$ cat config.mk
export PLATFORM = ihp-sg13g2
export DESIGN_NAME = pwm_duty_scheduler
export DESIGN_NICKNAME = d
export VERILOG_FILES = /design/src/rtl/pwm_pkg.sv /design/src/rtl/pwm_duty_scheduler_duty_step_sat.sv /design/src/rtl/pwm_duty_scheduler.sv
export SDC_FILE = /design/constraint.sdc
export NUM_CORES = 1
export LEC_CHECK = 0
export BUFFER_PORTS_ARGS = -buffer_cell sg13g2_buf_1
export CORE_MARGIN = 17
export CORE_UTILIZATION = 60
export CTS_BUF_LIST = sg13g2_buf_8
export CTS_CLUSTER_SIZE = 4
export DETAILED_ROUTE_END_ITERATION = 12
export GPL_ROUTABILITY_DRIVEN = 0
export PLACE_DENSITY = 0.81
export REMOVE_ABC_BUFFERS = 1
export SLEW_MARGIN = 5
export SYNTH_ARGS = -nofsm -noshare
export SYNTH_HDL_FRONTEND = slang
export SYNTH_SLANG_ARGS = --single-unit
$ cat constraint.sdc
create_clock -name clk -period 2.9 [get_ports clk]
set_input_delay 0.435 -clock clk [delete_from_list [all_inputs] [get_ports clk]]
set_output_delay 0.435 -clock clk [all_outputs]
set_load 0.03 [all_outputs]
$ cat src/rtl/pwm_pkg.sv
// Shared PWM definitions: scheduler FSM states and default timing constants
// used by the PWM generator, clock divider and duty scheduler.
package pwm_pkg;

  typedef enum logic [0:0] {
    IDLE    = 1'b0,
    PENDING = 1'b1
  } sched_state_e;

  localparam int unsigned BASE_FREQ     = 32'd50_000_000;
  localparam int unsigned TARGET_FREQ   = 32'd50;
  localparam int unsigned PERIOD_COUNTS = BASE_FREQ / TARGET_FREQ;
  localparam int unsigned CNT_W         = 32'd32;

endpackage

$ cat src/rtl/pwm_duty_scheduler_duty_step_sat.sv
// Combinational saturating step of the target duty value, clamped to
// [0, PERIOD_COUNTS]; simultaneous or absent requests leave it unchanged.
module duty_step_sat #(
  parameter int unsigned CNT_W         = 32,
  parameter int unsigned PERIOD_COUNTS = 1_000_000,
  parameter int unsigned STEP_COUNTS   = 50_000
) (
  input  logic [CNT_W-1:0] target_i,
  input  logic             inc_i,
  input  logic             dec_i,
  output logic [CNT_W-1:0] target_o
);

  localparam logic [CNT_W:0]   PERIOD_W = (CNT_W+1)'(PERIOD_COUNTS);
  localparam logic [CNT_W:0]   STEP_W   = (CNT_W+1)'(STEP_COUNTS);
  localparam logic [CNT_W-1:0] PERIOD_N = CNT_W'(PERIOD_COUNTS);
  localparam logic [CNT_W-1:0] STEP_N   = CNT_W'(STEP_COUNTS);

  logic [CNT_W:0] sum_s;

  // Extra sum bit keeps the clamp correct even when target is near 2^CNT_W.
  always_comb begin
    sum_s    = {1'b0, target_i} + STEP_W;
    target_o = target_i;
    if (inc_i && !dec_i) begin
      if (sum_s > PERIOD_W) begin
        target_o = PERIOD_N;
      end else begin
        target_o = sum_s[CNT_W-1:0];
      end
    end else if (dec_i && !inc_i) begin
      if (target_i < STEP_N) begin
        target_o = '0;
      end else begin
        target_o = target_i - STEP_N;
      end
    end else begin
      target_o = target_i;
    end
  end

endmodule

$ cat src/rtl/pwm_duty_scheduler.sv
// Duty scheduler: accumulates button requests into a saturated target and
// commits it to the PWM compare register only at period boundaries.
module pwm_duty_scheduler #(
  parameter int unsigned PERIOD_COUNTS = pwm_pkg::PERIOD_COUNTS,
  parameter int unsigned STEP_COUNTS   = 32'd50_000,
  parameter int unsigned INIT_DC       = PERIOD_COUNTS / 32'd2,
  parameter int unsigned CNT_W         = pwm_pkg::CNT_W
) (
  input  logic             clk,
  input  logic             rst,
  input  logic             inc_req,
  input  logic             dec_req,
  input  logic             period_wrap,
  output logic [CNT_W-1:0] dc_cmp,
  output logic             dc_update,
  output logic             pending,
  output logic             at_max,
  output logic             at_min
);

  import pwm_pkg::*;

  localparam logic [CNT_W-1:0] PERIOD_N = CNT_W'(PERIOD_COUNTS);
  localparam logic [CNT_W-1:0] INIT_N   = CNT_W'(INIT_DC);

  sched_state_e     state_q, state_d;
  logic [CNT_W-1:0] target_q, target_d;
  logic [CNT_W-1:0] dc_cmp_q, dc_cmp_d;
  logic             dc_update_q, dc_update_d;
  logic             at_max_q, at_min_q;

  duty_step_sat #(
    .CNT_W         (CNT_W),
    .PERIOD_COUNTS (PERIOD_COUNTS),
    .STEP_COUNTS   (STEP_COUNTS)
  ) u_step (
    .target_i (target_q),
    .inc_i    (inc_req),
    .dec_i    (dec_req),
    .target_o (target_d)
  );

  // Commit uses the pre-request target; pending reflects the post-request one.
  always_comb begin
    dc_cmp_d    = dc_cmp_q;
    dc_update_d = 1'b0;
    state_d     = IDLE;
    case (state_q)
      IDLE: begin
        dc_cmp_d = dc_cmp_q;
      end
      PENDING: begin
        if (period_wrap) begin
          dc_cmp_d    = target_q;
          dc_update_d = 1'b1;
        end else begin
          dc_cmp_d = dc_cmp_q;
        end
      end
      default: begin
        dc_cmp_d = dc_cmp_q;
      end
    endcase
    if (target_d != dc_cmp_d) begin
      state_d = PENDING;
    end else begin
      state_d = IDLE;
    end
  end

  always_ff @(posedge clk or negedge rst) begin
    if (!rst) begin
      state_q     <= IDLE;
      target_q    <= INIT_N;
      dc_cmp_q    <= INIT_N;
      dc_update_q <= 1'b0;
      at_max_q    <= (INIT_N == PERIOD_N);
      at_min_q    <= (INIT_N == '0);
    end else begin
      state_q     <= state_d;
      target_q    <= target_d;
      dc_cmp_q    <= dc_cmp_d;
      dc_update_q <= dc_update_d;
      at_max_q    <= (target_d == PERIOD_N);
      at_min_q    <= (target_d == '0);
    end
  end

  assign dc_cmp    = dc_cmp_q;
  assign dc_update = dc_update_q;
  assign pending   = (state_q == PENDING);
  assign at_max    = at_max_q;
  assign at_min    = at_min_q;

endmodule

==> run_results.csv, run 1 <==
group,metric,value,unit
synthesis,synthesis.area,9510,um2
setup_path,reg2reg_from,"target_q[15]",
die,dieArea,25600,um2
routing,drc,0,
synthesis,synth.top_cell.area_share,35.0,%
synthesis,seq_area_frac_synth,35.0,%
placement,dpl_cell_area,9570,um2
clock_network,ctsResizeCount,0,
timing,worst_hold_slack,337,ps
die,fp.coreArea,15200,um2
die,tap_cells,0,
setup_path,r2r_cells,12,
die,initial_core_util,62.7,%
power,ir_drop,0.00759,V
setup_path,critical_path_class,"reg2reg",
clock_network,htree_levels,4,
global_routing,grt_pass1_wl,35300,um
setup_path,reg2reg_to,"pending",
placement,dp_hpwl,17800,um
timing,period_minus_slack,2610,ps
layout,drive_gt1_share,4.94,%
layout,nFillCells,794,
synthesis,synth_top_area_cell,"dfrbpq_1",
routing,drtIter0Drc,583,
routing,ant_nets,0,
job,maxCapViolCount,0,
die,ios,41,
layout,final_util,66.2,%
worst_hold_path,hold_class,"reg2reg",
run_status,violations,"max-fanout violations",
routing,vias,5577,
global_routing,grt_max_degree,17,
synthesis,synth-seq-cells,68,
worst_hold_path,holdPathEnd,"dc_cmp[29]",
clock_network,clockBufferDepth,2,
run_status,outcome,"finished, violations left",
timing,rsz0062_at_grt,"false",
layout,final_area,10000,um2
setup_path,critPathCaptureType,"flop",
global_routing,grt_pass1_vias,5265,
routing,via_per_inst,7.45,
worst_hold_path,holdCritStartpoint,"dc_cmp[29]",
routing,first_pass_iters,5,
die,die_x,160,um
power,p_leak,0.367,uW
clock_network,cts_sinks,68,
timing,report.final.slew_viol_count,0,
clock_network,cts_buffers,17,
timing,finalSetupViolations,0,
setup_path,critical_path_required,3010,ps
timing,tns,0,ps
clock_network,cts-root-buf,"buf_8",
die,dieHeight,160,um
synthesis,synth.distinct_cells,37,
timing,fanout_violations,1,
routing,wl_per_cell,30.0,um
die,placementRows,32,
timing,fin_crit_sh,90.1,%
worst_hold_path,holdPathStages,1,
clock_network,cts_tree,"done",
power,power_density,394,nW/um2
routing,wirelength,22500,um
synthesis,synth.area.top_cells,"dfrbpq_1 (35%), o21ai_1 (4.8%), nand2_1 (4.6%)",
synthesis,avgSynthCellArea,14.0,um2
layout,diodes,0,
layout,fin_nets,744,
global_routing,grt.total_usage,12.0,%
global_routing,antenna_found_initial,0,
setup_path,cp-start-kind,"flop",
clock_network,ctsHoldBuffers,0,
synthesis,syn-instance-count,677,
synthesis,synth_warnings,1,
setup_path,r2r_slack,290,ps
timing,skew,11.7,ps
clock_network,clk_pin_slew,30,ps
placement,place.port_buffers,40,
clock_network,clk_latency,240,ps
layout,area_growth,5.55,%
clock_network,postCtsSetupBuffers,0,
global_routing,grt.overflow.total,0,
setup_path,cp_data_arrival_time,2720,ps
timing,fmaxAchievable,383,MHz
power,fin_total_pwr,3950,uW
setup_path,worstPathMaxFanout,8,
timing,hold_viol,0,
timing,worst_pin_slew,539,ps
timing,relSlewSlack,78.5,%
## kinds of logic (layout without fill, tap and decap cells)
group / after synthesis / count (layout) / share of synthesized area [%]
simple gates: 320 / 320 / 31.6
compound gates: 143 / 143 / 15.7
mux: 24 / 24 / 4.58
xor+xnor: 23 / 23 / 3.51
flops: 68 / 68 / 35.0
buf+inv: 99 / 171 / 9.56
## synthesized netlist by cell type
cell type and instances:
inv_1 36, or4_1 6, nand2b_1 21, or2_1 9, and4_1 6, nand2_1 60, or3_1 5, nor3_2 5
nor2b_1 9, a21oi_2 2, xnor2_1 14, nand2_2 3, and3_1 7, buf_1 27, nor2b_2 3, buf_4 10
o21ai_1 50, nor4_2 2, inv_2 1, nor4_1 18, buf_8 7, nand3_1 35, nand4_1 24, nor2_2 1
a21o_1 13, buf_16 1, xor2_1 9, mux2_1 24, buf_2 17, nand3b_1 10, a221oi_1 17, a21oi_1 38
a22oi_1 23, nor3_1 24, nor2_1 48, dfrbpq_1 68, and2_1 24
## critical path, cell delays in order, from the launching register on
cell	delay, ps
dfrbpq_1	230
buf_1	210
nand2b_1	140
nor2_1	60
a221oi_1	440
buf_2	230
nand3b_1	210
xnor2_1	150
mux2_1	120
nor3_1	130
and4_1	210
nand4_1	150
or4_1	210
## power by group
part | total, uW | switching (uW) | internal (uW)
combinational | 1550 | 1020 | 536
clock | 722 | 283 | 438
sequential | 1680 | 151 | 1530
## metal layers
layer	up-vias	track usage [%]	routed length (um)
Metal5	-	0	276
Metal4	35	1.24	2250
Metal3	443	19.8	10400
Metal2	2523	28.0	9550
Metal1	2576	-	-
## cell usage in the layout, fill, tap and decap left out, types with 13 or more instances in the layout
cell type  count
nor4_1        18
a21o_1        13
o21ai_1       50
nand2_1       60
a21oi_1       38
a22oi_1       23
a221oi_1      17
nor3_1        24
inv_1         48
buf_1        102
xnor2_1       14
nand3_1       35
and2_1        24
buf_8         17
dfrbpq_1      68
nand2b_1      21
nand4_1       24
nor2_1        48
mux2_1        24
## final cells by class
type	instances	area [um2]	share of cell area, %
multi-input cells	510	5270	52.5
clock inverters	12	65.3	0.651
flip-flops and latches	68	3330	33.2
inverters	37	203	2.02
repair buffers	105	767	7.65
clock buffers	17	401	4.00
## registers in the layout (all words and copies together) (netlist names)
signal,cells
dc_update,1
at_max,1
at_min,1
pending,1
dc_cmp,32
target_q,32
## per-stage QoR
stage | cells | setup WS, ps
after detailed placement | 720 | 185
after CTS | 749 | 358
final | 749 | 287
after floorplan | 615 | 163
after global placement | 720 | 324
after global routing | 749 | 100
## worst max-delay path by stage
stage	startpoint	to	slack, ps	cells past startpoint
global route	target_q[15]	pending	100	12
detailed placement	dec_req	pending	180	12
CTS	target_q[15]	pending	360	12
global placement	dec_req	pending	320	12
floorplan	period_wrap	pending	160	11
finish	target_q[15]	pending	290	12
Note: power is estimated with default switching activity, not from simulation.
==> run 2, diff against run 1 <==
--- a/config.mk
+++ b/config.mk
@@ -5,6 +5,7 @@
 export SDC_FILE = /design/constraint.sdc
 export NUM_CORES = 1
 export LEC_CHECK = 0
+export ABC_AREA = 1
 export BUFFER_PORTS_ARGS = -buffer_cell sg13g2_buf_1
 export CORE_MARGIN = 17
 export CORE_UTILIZATION = 60
@@ -12,7 +13,7 @@
 export CTS_CLUSTER_SIZE = 4
 export DETAILED_ROUTE_END_ITERATION = 12
 export GPL_ROUTABILITY_DRIVEN = 0
-export PLACE_DENSITY = 0.81
+export PLACE_DENSITY = 0.82
 export REMOVE_ABC_BUFFERS = 1
 export SLEW_MARGIN = 5
 export SYNTH_ARGS = -nofsm -noshare
==> run_results.csv, run 2 <==
group,metric,value,unit
placement,place.port_buffers,40,
layout,diodes,0,
timing,fanout_violations,1,
timing,skew,4.91,ps
setup_path,crit_path_frequent_cell,"nand2_2",
power,ir_drop,0.00531,V
die,initial_core_util,62.0,%
timing,relSlewSlack,85.3,%
timing,rsz0062_at_grt,"false",
power,swShare,35.1,%
routing,drtIter0Drc,384,
layout,final_common_cell,"nand2_1",
setup_path,crit_slowest_cell,"dfrbpq_1",
routing,route.metal3.wl,7780,um
routing,wirelength,17000,um
worst_hold_path,hold_class,"reg2reg",
setup_path,cp-start-kind,"flop",
setup_path,path_buf_inv,2,
placement,dp_hpwl,13500,um
timing,fin_crit_sh,90.8,%
synthesis,seq_area_frac_synth,41.0,%
timing,fmaxAchievable,380,MHz
timing,worst_pin_slew,368,ps
timing,finalSetupViolations,0,
job,maxCapViolCount,0,
power,seq_power_share,44.3,%
clock_network,clk_latency,230,ps
layout,final_cell_mix,"nand2_1 (146), inv_1 (103), buf_1 (72), dfrbpq_1 (68), nor2_1 (55)",
synthesis,synthMostInstantiatedCell,"nand2_1",
synthesis,synth.top_cell.area_share,41.0,%
timing,report.final.slew_viol_count,0,
die,dieArea,22600,um2
die,fp.coreArea,13100,um2
power,internal-power,2490,uW
clock_network,cts_buffers,17,
clock_network,cts_sinks,68,
setup_path,worstPathMaxFanout,8,
run_status,violations,"max-fanout violations",
timing,period_minus_slack,2630,ps
routing,wl_metal2,8240,um
synthesis,avgSynthCellArea,13.0,um2
die,ios,41,
clock_network,cts-root-buf,"buf_8",
die,dieHeight,150,um
synthesis,synthesis.area,8130,um2
setup_path,critical_path_required,3010,ps
setup_path,critical_path_depth,22,
clock_network,clockBufferDepth,2,
placement,dp_slack,302,ps
global_routing,antenna_found_initial,0,
synthesis,synth_common_cells,"nand2_1 (146), inv_1 (91), dfrbpq_1 (68)",
synthesis,syn-instance-count,626,
layout,ff_latch_area,3330,um2
routing,drc,0,
routing,first_pass_iters,4,
placement,dpl_cell_area,8480,um2
global_routing,grt_pass1_wl,27100,um
global_routing,grt.overflow.total,0,
layout,final_area,8950,um2
timing,hold_viol,0,
routing,vias,4409,
setup_path,r2r_cells,22,
layout,multiInputGateArea,4080,um2
setup_path,critPathCaptureType,"flop",
die,tap_cells,0,
power,clkPwrFrac,18.5,%
die,die_x,150,um
synthesis,synth.area.top_cells,"dfrbpq_1 (41%), nand2_1 (13%), inv_1 (6.1%)",
routing,wl_per_cell,23.9,um
synthesis,synth.distinct_cells,32,
global_routing,grt_pass1_vias,4233,
timing,worst_slack,267,ps
run_status,outcome,"finished, violations left",
die,placementRows,30,
setup_path,cp_data_arrival_time,2740,ps
layout,nFillCells,687,
setup_path,critPathMaxStageDelay,270,ps
routing,wl_metal4,978,um
synthesis,synth-seq-cells,68,
power,power_density,428,nW/um2
global_routing,grt.total_usage,10.7,%
clock_network,cts_tree,"done",
power,p_leak,0.301,uW
synthesis,synth_top_area_cell,"dfrbpq_1",
power,p_switching,1350,uW
power,comb_power_share,37.2,%
clock_network,postCtsSetupBuffers,0,
layout,area_growth,10.0,%
routing,via_per_inst,6.20,
routing,ant_nets,0,
clock_network,htree_levels,4,
worst_hold_path,holdPathStages,2,
clock_network,clk_pin_slew,30,ps
setup_path,path_cells,"nand2_2 > inv_1 > nand2_2 > nand2_2 > nand2_2 > nand2_2 > nand3_1 > nor3_1 > nand2_1 > xnor2_1 > nand2_2 > nor2_2 > nand2_2 > nand2_2 > buf_2 > nand2_2 > nand2_2 > nand3_1 > nor2_2 > nand3_1 > nor2_2 > nand2_2",
synthesis,synth-main-ff-cell,"dfrbpq_1",
layout,fin_nets,706,
synthesis,synth_warnings,1,
global_routing,grt_max_degree,17,
setup_path,critical_path_class,"reg2reg",
setup_path,crit_family,"simple AND/OR/NAND/NOR gates",
layout,drive_gt1_share,8.30,%
timing,tns,0,ps
## run 2: final cells by class
type	instances	share of cell area, %
clock buffer	17	4.48
clock inverter	12	0.730
inverter	95	5.98
multi-input combinational	446	45.6
sequential	68	37.2
timing repair buffer	73	5.94
## run 2: worst paths after layout
kind | start | end | slack (ps)
max | target_q[10] | pending | 270
min | dc_cmp[2] | dc_cmp[2] | 330
max reg2reg | target_q[10] | pending | 270
min reg2reg | dc_cmp[2] | dc_cmp[2] | 330
max in group asynchronous | rst | target_q[22] | 1790
min in group asynchronous | rst | pending | 550
## run 2: worst min-delay path, stage by stage (launching register included)
cell and delay, ps:
dfrbpq_1 170, a21oi_1 70, inv_1 50
## run 2: logic make-up after synthesis
family                    synth area share [%]
DFF                                       41.0
and+or+nand+nor                           34.0
muxes                                    0.223
xor gates and xnor gates                  7.85
AOI/OAI and AO/OA                         8.14
buffers and inverters                     8.81
## run 2: per-layer routing
metal | vias up | share of wire [%] | global-route usage (%)
Metal5 | - | 0 | 0
Metal3 | 194 | 46 | 17.1
Metal1 | 2196 | - | -
Metal2 | 2019 | 48 | 26.6
Metal4 | 0 | 5.8 | 0.0815
## run 2: power groups by stage
stage	clock (uW)	sequential, uW	combinational [uW]
after global routing	766	1720	1550
after detailed placement	0	1710	1390
after floorplan	0	1740	974
after CTS	720	1700	1400
final	710	1700	1430
after global placement	0	1700	1360
## run 2: stage by stage
stage | std cells | hold WS [ps] | power [uW] | util, %
after floorplan | 609 | 299 | 2710 | -
after global placement | 682 | 313 | 3070 | 64.6
after detailed placement | 682 | 316 | 3100 | 64.6
after CTS | 711 | 334 | 3820 | 68.2
after global routing | 711 | 342 | 4030 | 68.2
final | 711 | 333 | 3830 | 68.2
## run 2: what timing repair did
action | CTS | global route
hold buffers | 0 | 0
gates resized for setup | 0 | 1
hold endpoints to repair | 0 | 0
endpoints found under the setup margin | 0 | 1
==> run 3, diff against run 2 <==
--- a/config.mk
+++ b/config.mk
@@ -8,12 +8,11 @@
 export ABC_AREA = 1
 export BUFFER_PORTS_ARGS = -buffer_cell sg13g2_buf_1
 export CORE_MARGIN = 17
-export CORE_UTILIZATION = 60
+export CORE_UTILIZATION = 40
 export CTS_BUF_LIST = sg13g2_buf_8
 export CTS_CLUSTER_SIZE = 4
 export DETAILED_ROUTE_END_ITERATION = 12
 export GPL_ROUTABILITY_DRIVEN = 0
-export PLACE_DENSITY = 0.82
 export REMOVE_ABC_BUFFERS = 1
 export SLEW_MARGIN = 5
 export SYNTH_ARGS = -nofsm -noshare
==> run_results.csv, run 3 (same netlist as run 2, synthesis figures left out) <==
group,metric,value,unit
routing,ant_nets,0,
layout,drive_gt1_share,8.45,%
timing,fin_crit_sh,90.9,%
job,maxCapViolCount,0,
clock_network,cts_tree,"done",
timing,skew,4.85,ps
clock_network,postCtsSetupBuffers,0,
global_routing,grt.overflow.total,0,
power,clkPwrFrac,18.8,%
setup_path,path_cells,"nand2_2 > inv_1 > nand2_2 > nand2_2 > nand2_2 > nand2_2 > nand3_1 > nor3_1 > nand2_1 > xnor2_1 > nand2_2 > nor2_2 > nand2_2 > nand2_2 > buf_1 > nand2_2 > nand2_2 > nand3_1 > nor2_2 > nand3_1 > nor2_2 > nand2_2",
setup_path,critical_path_class,"reg2reg",
timing,worst_hold_slack,326,ps
timing,worst_slack,264,ps
layout,final_cell_mix,"nand2_1 (146), inv_1 (103), buf_1 (70), dfrbpq_1 (68), nor2_1 (55)",
placement,dp_hpwl,13800,um
routing,wl_metal2,8690,um
power,p_leak,0.716,uW
global_routing,grt.total_usage,7.71,%
routing,first_pass_iters,4,
clock_network,htree_levels,4,
power,power_density,428,nW/um2
die,ios,41,
layout,diodes,0,
die,fp.coreArea,19900,um2
global_routing,grt_max_degree,17,
clock_network,cts_buffers,17,
timing,fmaxAchievable,379,MHz
setup_path,setup.worst_path.end,"pending",
clock_network,cts-root-buf,"buf_8",
routing,wirelength,17000,um
setup_path,cp_data_arrival_time,2750,ps
clock_network,cts_sinks,68,
timing,finalSetupViolations,0,
clock_network,ctsHoldBuffers,0,
die,tap_cells,0,
timing,tns,0,ps
power,swShare,35.0,%
setup_path,critPathMaxStageDelay,270,ps
timing,relSlewSlack,87.5,%
die,dieHeight,177,um
timing,worst_pin_slew,312,ps
clock_network,ctsResizeCount,0,
layout,fin_nets,705,
timing,report.final.slew_viol_count,0,
power,ir_drop,0.00662,V
setup_path,startpoint,"target_q[10]",
placement,dp_slack,306,ps
clock_network,clk_latency,230,ps
setup_path,critical_path_required,3010,ps
global_routing,grt_pass1_wl,27200,um
global_routing,grt_pass1_vias,4307,
setup_path,worstPathMaxFanout,8,
setup_path,cp-start-kind,"flop",
timing,period_minus_slack,2640,ps
die,initial_core_util,40.9,%
routing,wl_per_cell,24.0,um
power,internal-power,2490,uW
routing,via_per_inst,5.95,
die,die_x,177,um
setup_path,reg2reg_from,"target_q[10]",
routing,route.metal3.wl,7830,um
clock_network,clockBufferDepth,2,
setup_path,crit_slowest_cell,"dfrbpq_1",
worst_hold_path,hold_class,"reg2reg",
clock_network,clk_pin_slew,30,ps
power,seq_power_share,44.4,%
global_routing,antenna_found_initial,0,
layout,final_common_cell,"nand2_1",
routing,vias,4221,
setup_path,r2r_slack,260,ps
placement,place.port_buffers,40,
routing,drtIter0Drc,220,
die,placementRows,37,
power,comb_power_share,36.8,%
run_status,outcome,"finished, violations left",
routing,drc,0,
timing,hold_viol,0,
timing,rsz0062_at_grt,"false",
layout,final_util,45.0,%
setup_path,r2r_cells,22,
power,p_switching,1340,uW
layout,area_growth,9.97,%
routing,wl_metal4,499,um
setup_path,crit_path_frequent_cell,"nand2_2",
run_status,violations,"max-fanout violations",
setup_path,reg2reg_to,"pending",
die,dieArea,31200,um2
setup_path,critPathCaptureType,"flop",
timing,fanout_violations,1,
[run 3: per-layer routing]
metal	global-route usage, %	vias up	share of wire, %
Metal1	-	2191	-
Metal2	18.7	1914	51
Metal3	12.8	112	46
Metal4	0	4	2.9
Metal5	0	-	0.16
[run 3: final cells by class]
class                      instances  area (um2)
clock buffer                      17         401
clock inverter                    12        65.3
fill                            1254       10900
inverter                          95         535
multi-input combinational        446        4080
sequential                        68        3330
timing repair buffer              72         526
[run 3: how the worst min path moves through the flow]
stage	startpoint	endpoint	slack [ps]	cells past startpoint
2_1_floorplan	dc_cmp[15]	dc_cmp[15]	300	2
3_3_place_gp	dc_cmp[30]	dc_cmp[30]	320	2
3_5_place_dp	dc_cmp[2]	dc_cmp[2]	320	2
4_1_cts	dc_cmp[2]	dc_cmp[2]	330	2
5_1_grt	dc_cmp[7]	dc_cmp[7]	350	2
6_report	dc_cmp[2]	dc_cmp[2]	330	2
[run 3: critical path: cells and delay by family, from the launching register on]
kind	cells	cell delay, ps
flip-flops	1	270
AND/OR/NAND/NOR	19	1900
buffers and inverters	2	250
XOR/XNOR	1	100
[run 3: power groups by stage]
stage,clock (uW),combinational (uW),sequential (uW)
global route,780,1560,1720
global placement,0,1380,1710
finish,719,1410,1700
floorplan,0,974,1740
detailed placement,0,1400,1710
CTS,736,1400,1700
[run 3: per-stage QoR]
| stage | area (um2) | instances | power (uW) |
|---|---|---|---|
| global placement | 8480 | 681 | 3090 |
| detailed placement | 8480 | 681 | 3100 |
| CTS | 8940 | 710 | 3840 |
| finish | 8940 | 710 | 3820 |
| global route | 8940 | 710 | 4060 |
| floorplan | 7950 | 609 | 2710 |
